$ cat config.mk
export PLATFORM = ihp-sg13g2
export DESIGN_NAME = serial_add_ctrl
export DESIGN_NICKNAME = d
export VERILOG_FILES = /design/src/rtl/serial_add_ctrl.sv
export SDC_FILE = /design/constraint.sdc
export NUM_CORES = 1
export LEC_CHECK = 0
export ABC_CLOCK_PERIOD_IN_PS = 1790
export BUFFER_PORTS_ARGS = -buffer_cell sg13g2_buf_4
export CAP_MARGIN = 25
export CORE_MARGIN = 20
export CORE_UTILIZATION = 30
export CTS_CLUSTER_DIAMETER = 120
export DETAILED_ROUTE_END_ITERATION = 16
export GPL_TIMING_DRIVEN = 0
export PLACE_DENSITY = 0.6
export SLEW_MARGIN = 10
export SYNTH_ARGS = -nofsm -noshare
export SYNTH_HDL_FRONTEND = slang
export SYNTH_SLANG_ARGS = --single-unit
$ cat constraint.sdc
create_clock -name clk -period 1.79 [get_ports clk]
set_input_delay 0.0895 -clock clk [delete_from_list [all_inputs] [get_ports clk]]
set_output_delay 0.0895 -clock clk [all_outputs]
set_load 0.005 [all_outputs]
$ cat src/rtl/serial_add_ctrl.sv
// serial_add_ctrl: bit-serial WIDTH-bit adder built around a single shared
// full-adder cell, one bit per clock, with a start/busy/done handshake.
// Optional feature: define SERIAL_ADD_OVF_EN to add the signed 'overflow'
// output, registered alongside sum.
module serial_add_ctrl #(
    parameter int unsigned WIDTH = 8
) (
    input  logic             clk,
    input  logic             rst_n,
    input  logic             start,
    input  logic [WIDTH-1:0] a,
    input  logic [WIDTH-1:0] b,
    input  logic             carry_in,
    output logic             busy,
    output logic             done,
    output logic [WIDTH-1:0] sum,
    output logic             carry_out
`ifdef SERIAL_ADD_OVF_EN
    ,
    output logic             overflow
`endif
);

    localparam int unsigned CW = $clog2(WIDTH);

    typedef enum logic [1:0] {
        S_IDLE = 2'd0,
        S_RUN  = 2'd1,
        S_DONE = 2'd2
    } state_t;

    state_t           state;
    state_t           state_nxt;
    logic [WIDTH-1:0] sa;
    logic [WIDTH-1:0] sb;
    logic [WIDTH-1:0] rs;
    logic             cy;
    logic [CW-1:0]    cnt;
    logic             fa_sum;
    logic             fa_cout;
    logic             accept;
    logic             last;

    // Shared 1-bit full adder fed from the operand LSBs and the carry flop
    always_comb begin
        fa_sum  = sa[0] ^ sb[0] ^ cy;
        fa_cout = (sa[0] & sb[0]) | (cy & (sa[0] ^ sb[0]));
    end

    // Next-state decode; start only matters in IDLE and DONE
    always_comb begin
        state_nxt = state;
        accept    = 1'b0;
        last      = 1'b0;
        case (state)
            S_IDLE: begin
                if (start) begin
                    accept    = 1'b1;
                    state_nxt = S_RUN;
                end
            end
            S_RUN: begin
                if (cnt == CW'(WIDTH - 1)) begin
                    last      = 1'b1;
                    state_nxt = S_DONE;
                end
            end
            S_DONE: begin
                if (start) begin
                    accept    = 1'b1;
                    state_nxt = S_RUN;
                end else begin
                    state_nxt = S_IDLE;
                end
            end
            default: state_nxt = S_IDLE;
        endcase
    end

    // State register
    always_ff @(posedge clk or negedge rst_n) begin
        if (!rst_n) begin
            state <= S_IDLE;
        end else begin
            state <= state_nxt;
        end
    end

    // Operand/result shift registers, carry flop and bit counter
    always_ff @(posedge clk or negedge rst_n) begin
        if (!rst_n) begin
            sa  <= '0;
            sb  <= '0;
            rs  <= '0;
            cy  <= 1'b0;
            cnt <= '0;
        end else if (accept) begin
            sa  <= a;
            sb  <= b;
            rs  <= '0;
            cy  <= carry_in;
            cnt <= '0;
        end else if (state == S_RUN) begin
            sa <= sa >> 1;
            sb <= sb >> 1;
            rs <= {fa_sum, rs[WIDTH-1:1]};
            cy <= fa_cout;
            // Counter saturates at the last bit so it never wraps
            if (!last) begin
                cnt <= cnt + CW'(1);
            end
        end
    end

    // Handshake flags follow the next state so they are clean flop outputs
    always_ff @(posedge clk or negedge rst_n) begin
        if (!rst_n) begin
            busy <= 1'b0;
            done <= 1'b0;
        end else begin
            busy <= (state_nxt == S_RUN);
            done <= (state_nxt == S_DONE);
        end
    end

    // Result registers update only when the final bit is produced
    always_ff @(posedge clk or negedge rst_n) begin
        if (!rst_n) begin
            sum       <= '0;
            carry_out <= 1'b0;
        end else if (last) begin
            sum       <= {fa_sum, rs[WIDTH-1:1]};
            carry_out <= fa_cout;
        end
    end

`ifdef SERIAL_ADD_OVF_EN
    // Signed overflow: carry into the MSB (cy during the last bit) vs carry out
    always_ff @(posedge clk or negedge rst_n) begin
        if (!rst_n) begin
            overflow <= 1'b0;
        end else if (last) begin
            overflow <= cy ^ fa_cout;
        end
    end
`endif

endmodule

==> results.toml, run 1 <==
[place]
routabilityCongestion = 0.509
hpwl_um = 4070
port_buffers = 30

[cells_and_area]
nets = 224
final_util_pct = 39.0
nFillCells = 581
layout_common_cells = "buf_4 (39), dfrbpq_1 (38), o21ai_1 (28)"
multi_input_area_um2 = 860
regArea_um2 = 1860
final_common_cell = "buf_4"
syn2layout_area_growth_pct = 23.7
n_antenna_cell = 0
drive_gt1_share_pct = 23.0

[route]
drt_iter0_markers = 35
wl_metal4_um = 25
drcViolationCount = 0
via_per_inst = 5.87
antenna_left = 0
wl_metal2_um = 2690
dr_total_vias = 1197
metal3WireLength_um = 2700
wl_per_cell_um = 26.6
routed_wl_um = 5420
dr.pass1.iters = 4

[synth]
seq_area_frac_synth_pct = 63.6
synthCells = 148
ys_ff_latch = 38
yosysWarningCount = 1
yosysUniqueCellTypes = 22
syn_area_um2 = 2930
avgSynthCellArea_um2 = 19.8
syn-num-nets = 168

[power]
total_power_w = 0.00306
p_switching_w = 0.000759
pwr_density_cell_nw_per_um2 = 846
switching_share_pct = 24.8
p_clk_share_pct = 12.2
power.internal_w = 0.00231
p_leak_nw = 375
pwr-share-seq_pct = 59.8
power_frac_comb_pct = 28.0
vdd_drop_max_mv = 14.8

[sta]
drv_slew = 0
grt_setup_unrepaired = "no"
final.period_utilization_pct = 69.5
relSlewSlack_pct = 89.4
setup_violations = 0
worst_slew_pin_slew_ns = 0.265
fin_setup_tns_ns = 0
drv_fanout = 0
finalClockSkew_ns = 0.00261
period_needed_ns = 1.24
fmax_mhz = 803
hold_violations = 0

[floorplanning]
die-height_um = 139
die-area_um2 = 19300
die_width_um = 139
rows = 25
taps = 0
core_area_um2 = 9300
io_pins = 31
start_util_pct = 31.5

[setup_path]
path_class = "flip-flop to flip-flop"
r2r-end = "sb[5]"
critPathRequiredTime_ns = 1.90
path_buf_inv = 3
r2r-start = "busy"
worst-r2r-setup-slack_ns = 0.55
crit_family = "buffers and inverters"
crit_path_cell_trace = "nand2b_2, nand2_2, buf_1, buf_8, buf_1, o21ai_1"
cp_common_cell = "buf_1"
critPathMaxFanout = 8
crit_arrival_ns = 1.35
worstRegToRegCells = 6
path_depth = 6
startpoint_type = "flip-flop"
cpPeakStageDelay_ns = 0.23
cp_slowest_cell = "buf_1"
end_kind = "flip-flop"

[outcome]
status = "complete, no violations"

[clocking]
cts.sinks = 38
htreeDepth = 3
cts_made_buffers = 9
cts.clk_slew.worst_paths_ns = 0.04
clockBufferDepth = 2
cts_tree = "built"
root_buffer = "buf_4"
clock_latency_ns = 0.23

[min_path]
hold_path.startpoint = "b[7]"
hold_path_end = "sb[7]"
hold_depth = 3
worstHoldPathType = "input port to flip-flop"

[global_route]
grt_pass1_vias = 1292
grt_pass1_wl_um = 8600
overflow = 0
grt.total_usage_pct = 4.18
grt_max_degree = 9
antenna_found_initial = 0

[flow_run]
drv_cap = 0
-- worst min-delay path, cell delays in order --
cell and delay [ns]:
buf_4 0.06, nand2_1 0.03, o21ai_1 0.04
-- worst max-delay path by stage --
stage,end,start
floorplan,carry_out,cnt[0]
global placement,carry_out,cnt[0]
detailed placement,sb[5],busy
CTS,sb[5],busy
global route,sb[5],busy
finish,sb[5],busy
-- layout make-up --
type	count	area share, %
clock inverter	2	0.300
clock buffer	9	3.61
sequential	38	51.4
timing repair buffer	45	15.3
inverter	21	3.30
multi-input combinational	82	23.7
buffer	7	2.40
-- power groups by stage --
stage / Combinational [W] / Clock, W / Sequential [W]
after global placement: 0.000806 / 0 / 0.00184
after global routing: 0.000961 / 0.000417 / 0.00186
after detailed placement: 0.000870 / 0 / 0.00184
after CTS: 0.000872 / 0.000389 / 0.00184
after floorplan: 0.000531 / 0 / 0.00181
final: 0.000858 / 0.000375 / 0.00183
-- cells in the mapped netlist --
library cell	n	area share (%)
nand2b_2	1	0.50
nor3_1	1	0.31
nand3_1	9	2.8
or2_1	1	0.31
inv_1	20	3.7
a21o_1	2	0.87
nor2b_2	1	0.43
o21ai_1	28	8.7
and4_1	1	0.50
xnor2_1	2	0.99
inv_4	1	0.37
nand2_2	1	0.37
a21oi_1	1	0.31
mux2_1	8	5.0
dfrbpq_1	38	64
buf_1	3	0.74
buf_8	2	1.6
buf_2	2	0.62
nor2b_1	2	0.62
nand2b_1	1	0.31
nand2_1	9	2.2
a22oi_1	14	5.2
-- state kept, by name, indices dropped and copies added, names as in the netlist --
signal and cells:
sa 8, sb 8, sum 8, rs 7
cnt 3, busy 1, carry_out 1, cy 1
done 1
-- per-stage QoR --
stage	std cells	hold WS (ns)	area (um^2)	setup slack (ns)
floorplan	148	0.185	2930	0.955
global placement	178	0.250	3360	0.860
detailed placement	192	0.255	3470	0.520
CTS	203	0.00956	3610	0.526
global route	204	0.00709	3620	0.457
finish	204	0.0208	3620	0.545
-- kinds of logic (layout without fill, tap and decap cells) --
group | after synthesis | in the layout | synth area share, %
compound gates | 45 | 45 | 15.0
flops | 38 | 38 | 63.6
simple gates | 27 | 27 | 8.37
buf+inv | 28 | 84 | 7.06
mux | 8 | 8 | 4.96
xor+xnor | 2 | 2 | 0.992
-- routing by layer --
layer / part of all wire, % / vias to the layer above / global-route usage, %
Metal1: - / 654 / -
Metal2: 50 / 539 / 9.66
Metal3: 50 / 4 / 7.32
Metal4: 0.46 / 0 / 0
Metal5: 0 / - / 0
-- what timing repair did --
item | in CTS | in global routing
setup endpoints to repair | 0 | 0
hold buffers | 0 | 1
resized for setup | 0 | 0
hold endpoints to repair | 0 | 1
setup buffers | 0 | 0
(Power assumes the default switching activity.)
==> inputs of run 2 (changes only) <==
--- a/config.mk
+++ b/config.mk
@@ -5,7 +5,7 @@
 export SDC_FILE = /design/constraint.sdc
 export NUM_CORES = 1
 export LEC_CHECK = 0
-export ABC_CLOCK_PERIOD_IN_PS = 1790
+export ABC_CLOCK_PERIOD_IN_PS = 1200
 export BUFFER_PORTS_ARGS = -buffer_cell sg13g2_buf_4
 export CAP_MARGIN = 25
 export CORE_MARGIN = 20
==> constraint.sdc (replaced) <==
create_clock -name clk -period 1.2 [get_ports clk]
set_input_delay 0.06 -clock clk [delete_from_list [all_inputs] [get_ports clk]]
set_output_delay 0.06 -clock clk [all_outputs]
set_load 0.005 [all_outputs]
==> run 2 against run 1 <==
Non-clock buffer count is 3 higher; design area up 1.0%; clock-buffer cell count did not move; cell count up 1.5%; sequential share of layout area down 0.51 points; first-iteration DRC count rose by 5.7%; total power rose by 50%; worst setup slack got worse by 0.44 ns.
==> results.toml, run 2 (synthesis results as in run 1) <==
[setup_path]
cpPeakStageDelay_ns = 0.22
crit_arrival_ns = 1.19
cp_slowest_cell = "dfrbpq_1"
critPathMaxFanout = 8
path_class = "flip-flop to flip-flop"
crit_path_cell_trace = "nand2b_2, nand2_2, buf_2, buf_8, buf_2, o21ai_1"
end_kind = "flip-flop"
startpoint_type = "flip-flop"
cp_common_cell = "buf_2"
critPathRequiredTime_ns = 1.30

[route]
drcViolationCount = 0
dr_total_vias = 1210
wl_per_cell_um = 26.3
dr.pass1.iters = 3
via_per_inst = 5.85
routed_wl_um = 5450
drt_iter0_markers = 37
antenna_left = 0

[power]
p_switching_w = 0.00114
power.internal_w = 0.00346
pwr_density_cell_nw_per_um2 = 1260
power_frac_comb_pct = 28.5
vdd_drop_max_mv = 22.0
switching_share_pct = 24.9
p_clk_share_pct = 12.1
p_leak_nw = 373
pwr-share-seq_pct = 59.4

[floorplanning]
rows = 25
die_width_um = 139
start_util_pct = 31.5
core_area_um2 = 9300
die-height_um = 139
io_pins = 31
die-area_um2 = 19300
taps = 0

[cells_and_area]
n_antenna_cell = 0
final_util_pct = 39.4
drive_gt1_share_pct = 24.2
syn2layout_area_growth_pct = 25.0
layout_common_cells = "buf_4 (39), dfrbpq_1 (38), o21ai_1 (28)"
reg_top3 = "sa x8, sb x8, sum x8"
final_common_cell = "buf_4"
nets = 227

[clocking]
root_buffer = "buf_4"
clockBufferDepth = 2
cts_tree = "built"
clock_latency_ns = 0.23
htreeDepth = 3
cts_made_buffers = 9
cts.sinks = 38
cts.clk_slew.worst_paths_ns = 0.04

[sta]
hold_violations = 0
setup_ws_ns = 0.105
drv_fanout = 0
final.period_utilization_pct = 91.2
drv_slew = 0
setup_violations = 0
period_needed_ns = 1.09
grt_setup_unrepaired = "no"
relSlewSlack_pct = 90.8
worst_slew_pin_slew_ns = 0.231
finalClockSkew_ns = 0.00224
whs_ns = 0.0205
fmax_mhz = 913

[global_route]
grt.total_usage_pct = 4.18
overflow = 0
grt_pass1_wl_um = 8620
antenna_found_initial = 0
grt_max_degree = 9
grt_pass1_vias = 1298

[place]
pre_cts_slack_ns = -0.0700
port_buffers = 30
routabilityCongestion = 0.509
hpwl_um = 4070

[flow_run]
drv_cap = 0

[outcome]
status = "complete, no violations"

[min_path]
worstHoldPathType = "input port to flip-flop"
[run 2: final cells by class]
type / instances / area (um^2)
repair buffers: 48 / 590
clock inverters: 2 / 10.9
flip-flops and latches: 38 / 1860
fillers: 580 / 5640
inverters: 21 / 120
multi-input cells: 82 / 860
clock buffers: 9 / 131
plain buffers: 7 / 87.1
[run 2: layer usage]
metal | GRT usage [%] | up-vias | wire length (um)
Metal1 | - | 657 | -
Metal2 | 9.71 | 551 | 2740
Metal3 | 7.29 | 2 | 2700
Metal4 | 0 | 0 | 4
Metal5 | 0 | - | 0
[run 2: through the flow]
step,total power [W],instances,TNS [ns],instance area [um^2]
6_report,0.00460,207,0,3660
4_1_cts,0.00463,205,0,3640
5_1_grt,0.00486,207,0,3660
3_3_place_gp,0.00395,178,0,3360
2_1_floorplan,0.00349,148,0,2930
3_5_place_dp,0.00405,192,-0.411,3470
[run 2: what timing repair did]
action / CTS / global route
gates resized for setup: 1 / 2
setup buffers: 0 / 2
endpoints found under the setup margin: 8 / 15
hold endpoints to repair: 2 / 0
pin swaps: 0 / 1
hold buffers: 2 / 0
gates cloned: 0 / 0
[run 2: final timing paths]
kind | from | depth (start not counted) | endpoint | slack [ns]
max | busy | 6 | sb[5] | 0.11
min | carry_in | 3 | cy | 0.02
max reg2reg | busy | 6 | sb[5] | 0.11
min reg2reg | rs[1] | 2 | rs[1] | 0.29
max in group asynchronous | rst_n | 3 | rs[6] | 0.70
min in group asynchronous | rst_n | 2 | sb[2] | 0.16
[run 2: critical path: cells and delay by family (launching register included)]
family | cells | cell delay, ns
AOI/OAI and AO/OA | 1 | 0.10
buffers and inverters | 3 | 0.39
DFF | 1 | 0.22
and+or+nand+nor | 2 | 0.25
[run 2: power groups by stage]
stage / clock, W / combinational, W / sequential, W
3_3_place_gp: 0 / 0.00120 / 0.00274
2_1_floorplan: 0 / 0.000792 / 0.00270
5_1_grt: 0.000622 / 0.00145 / 0.00278
3_5_place_dp: 0 / 0.00130 / 0.00275
6_report: 0.000558 / 0.00131 / 0.00273
4_1_cts: 0.000580 / 0.00131 / 0.00274
==> inputs of run 3 (changes only) <==
--- a/config.mk
+++ b/config.mk
@@ -8,6 +8,7 @@
 export ABC_CLOCK_PERIOD_IN_PS = 1200
 export BUFFER_PORTS_ARGS = -buffer_cell sg13g2_buf_4
 export CAP_MARGIN = 25
+export CORE_ASPECT_RATIO = 1.75
 export CORE_MARGIN = 20
 export CORE_UTILIZATION = 30
 export CTS_CLUSTER_DIAMETER = 120
==> constraint.sdc (replaced) <==
create_clock -name clk -period 1.2 [get_ports clk]
set_input_delay 0.12 -clock clk [delete_from_list [all_inputs] [get_ports clk]]
set_output_delay 0.12 -clock clk [all_outputs]
set_load 0.005 [all_outputs]
==> run 3 against run 2 <==
Non-clock buffer count fell by 4; flip-flop and latch count did not move; register-to-register slack improved by 0.02 ns; cell count fell by 1.9%; critical path type unchanged; clock skew rose by 0.0022 ns; global-route usage fell by 0.10 points; first-iteration DRC count rose by 51%; design area fell by 1.3%; die area rose by 1.6%.
==> results.toml, run 3 (synthesis results as in run 1) <==
[outcome]
status = "complete, no violations"

[sta]
worst_slew_pin_slew_ns = 0.237
drv_slew = 0
final.period_utilization_pct = 89.8
relSlewSlack_pct = 90.6
setup_violations = 0
fmax_mhz = 928
hold_violations = 0
period_needed_ns = 1.08
grt_setup_unrepaired = "no"
drv_fanout = 0
finalClockSkew_ns = 0.00441

[global_route]
overflow = 0
grt_max_degree = 9
grt_pass1_wl_um = 8140
antenna_found_initial = 0
grt.total_usage_pct = 4.08
grt_pass1_vias = 1228

[setup_path]
critPathRequiredTime_ns = 1.30
crit_arrival_ns = 1.18
end_kind = "flip-flop"
worst-r2r-setup-slack_ns = 0.12
path_class = "flip-flop to flip-flop"
startpoint_type = "flip-flop"
critPathMaxFanout = 8
worstRegToRegCells = 6
r2r-end = "sb[2]"
r2r-start = "done"

[clocking]
clock_latency_ns = 0.23
root_buffer = "buf_4"
cts_tree = "built"
htreeDepth = 3
cts.clk_slew.worst_paths_ns = 0.04
cts_made_buffers = 9
ctsHoldBuffers = 0
clockBufferDepth = 2
cts.sinks = 38

[route]
via_per_inst = 5.86
dr_total_vias = 1189
wl_per_cell_um = 26.2
dr.pass1.iters = 4
drcViolationCount = 0
drt_iter0_markers = 56
antenna_left = 0
routed_wl_um = 5320

[place]
port_buffers = 30
hpwl_um = 4070
place_area_um2 = 3470
routabilityCongestion = 0.495
placed_cells = 192

[min_path]
worstHoldPathType = "input port to flip-flop"
hold_path_end = "sa[7]"
hold_path.startpoint = "a[7]"
hold_depth = 3

[floorplanning]
die_width_um = 115
core_area_um2 = 9280
die-area_um2 = 19600
die-height_um = 171
io_pins = 31
rows = 33
taps = 0
start_util_pct = 31.6

[cells_and_area]
layout_common_cells = "buf_4 (39), dfrbpq_1 (38), o21ai_1 (28)"
fin_area_um2 = 3610
syn2layout_area_growth_pct = 23.4
nets = 223
nFillCells = 595
n_antenna_cell = 0
reg_top3 = "sa x8, sb x8, sum x8"
final_common_cell = "buf_4"
drive_gt1_share_pct = 24.6
fin_cells = 203

[power]
pwr_density_cell_nw_per_um2 = 1270
vdd_drop_max_mv = 11.8
p_leak_nw = 373

[flow_run]
drv_cap = 0
==> run 3: power by group <==
part	internal (W)	switching (W)
logic	0.000653	0.000635
clock network	0.000279	0.000287
registers	0.00251	0.000215
==> run 3: worst max-delay path, cell delays in order, from the launching register on <==
cell and delay [ns]:
dfrbpq_1 0.23, nand2b_1 0.15, nand2_2 0.10, buf_2 0.15, buf_8 0.10, buf_2 0.12, o21ai_1 0.10
==> run 3: routing by layer <==
layer   global-route usage (%)  routed length [um]  vias to the layer above
Metal1                       -                   -                      645
Metal2                    10.3                2740                      529
Metal3                    6.40                2500                       15
Metal4                       0                  71                        0
Metal5                       0                   0                        -
==> run 3: cell type report <==
type	count	area [um^2]	area share, %
multi-input cells	82	860	23.8
plain buffers	7	87.1	2.41
flip-flops and latches	38	1860	51.5
clock buffers	9	131	3.62
repair buffers	44	543	15.0
clock inverters	2	10.9	0.301
inverters	21	120	3.31
==> run 3: what timing repair did <==
item / 4_1_cts / 5_1_grt
setup buffers: 0 / 0
pin swaps: 0 / 0
gates resized for setup: 1 / 2
setup endpoints to repair: 8 / 9
==> run 3: worst max-delay path by stage <==
stage          slack [ns]         to    from  cells after the start
2_1_floorplan        0.36  carry_out  cnt[0]                      5
3_3_place_gp         0.27  carry_out  cnt[0]                      5
3_5_place_dp        -0.05      sb[4]    done                      6
4_1_cts              0.04      sa[2]    done                      6
5_1_grt              0.03      sa[7]    done                      6
6_report             0.12      sb[2]    done                      6
==> run 3: per-stage QoR <==
stage	worst slack [ns]	util [%]	setup TNS (ns)	power (W)	hold slack, ns
after CTS	0.0403	38.9	0	0.00462	0.0429
final	0.123	38.9	0	0.00458	0.0541
after floorplan	0.365	-	0	0.00349	0.216
after detailed placement	-0.0489	37.3	-0.297	0.00405	0.280
after global placement	0.269	36.2	0	0.00395	0.280
after global routing	0.0316	38.9	0	0.00484	0.0479
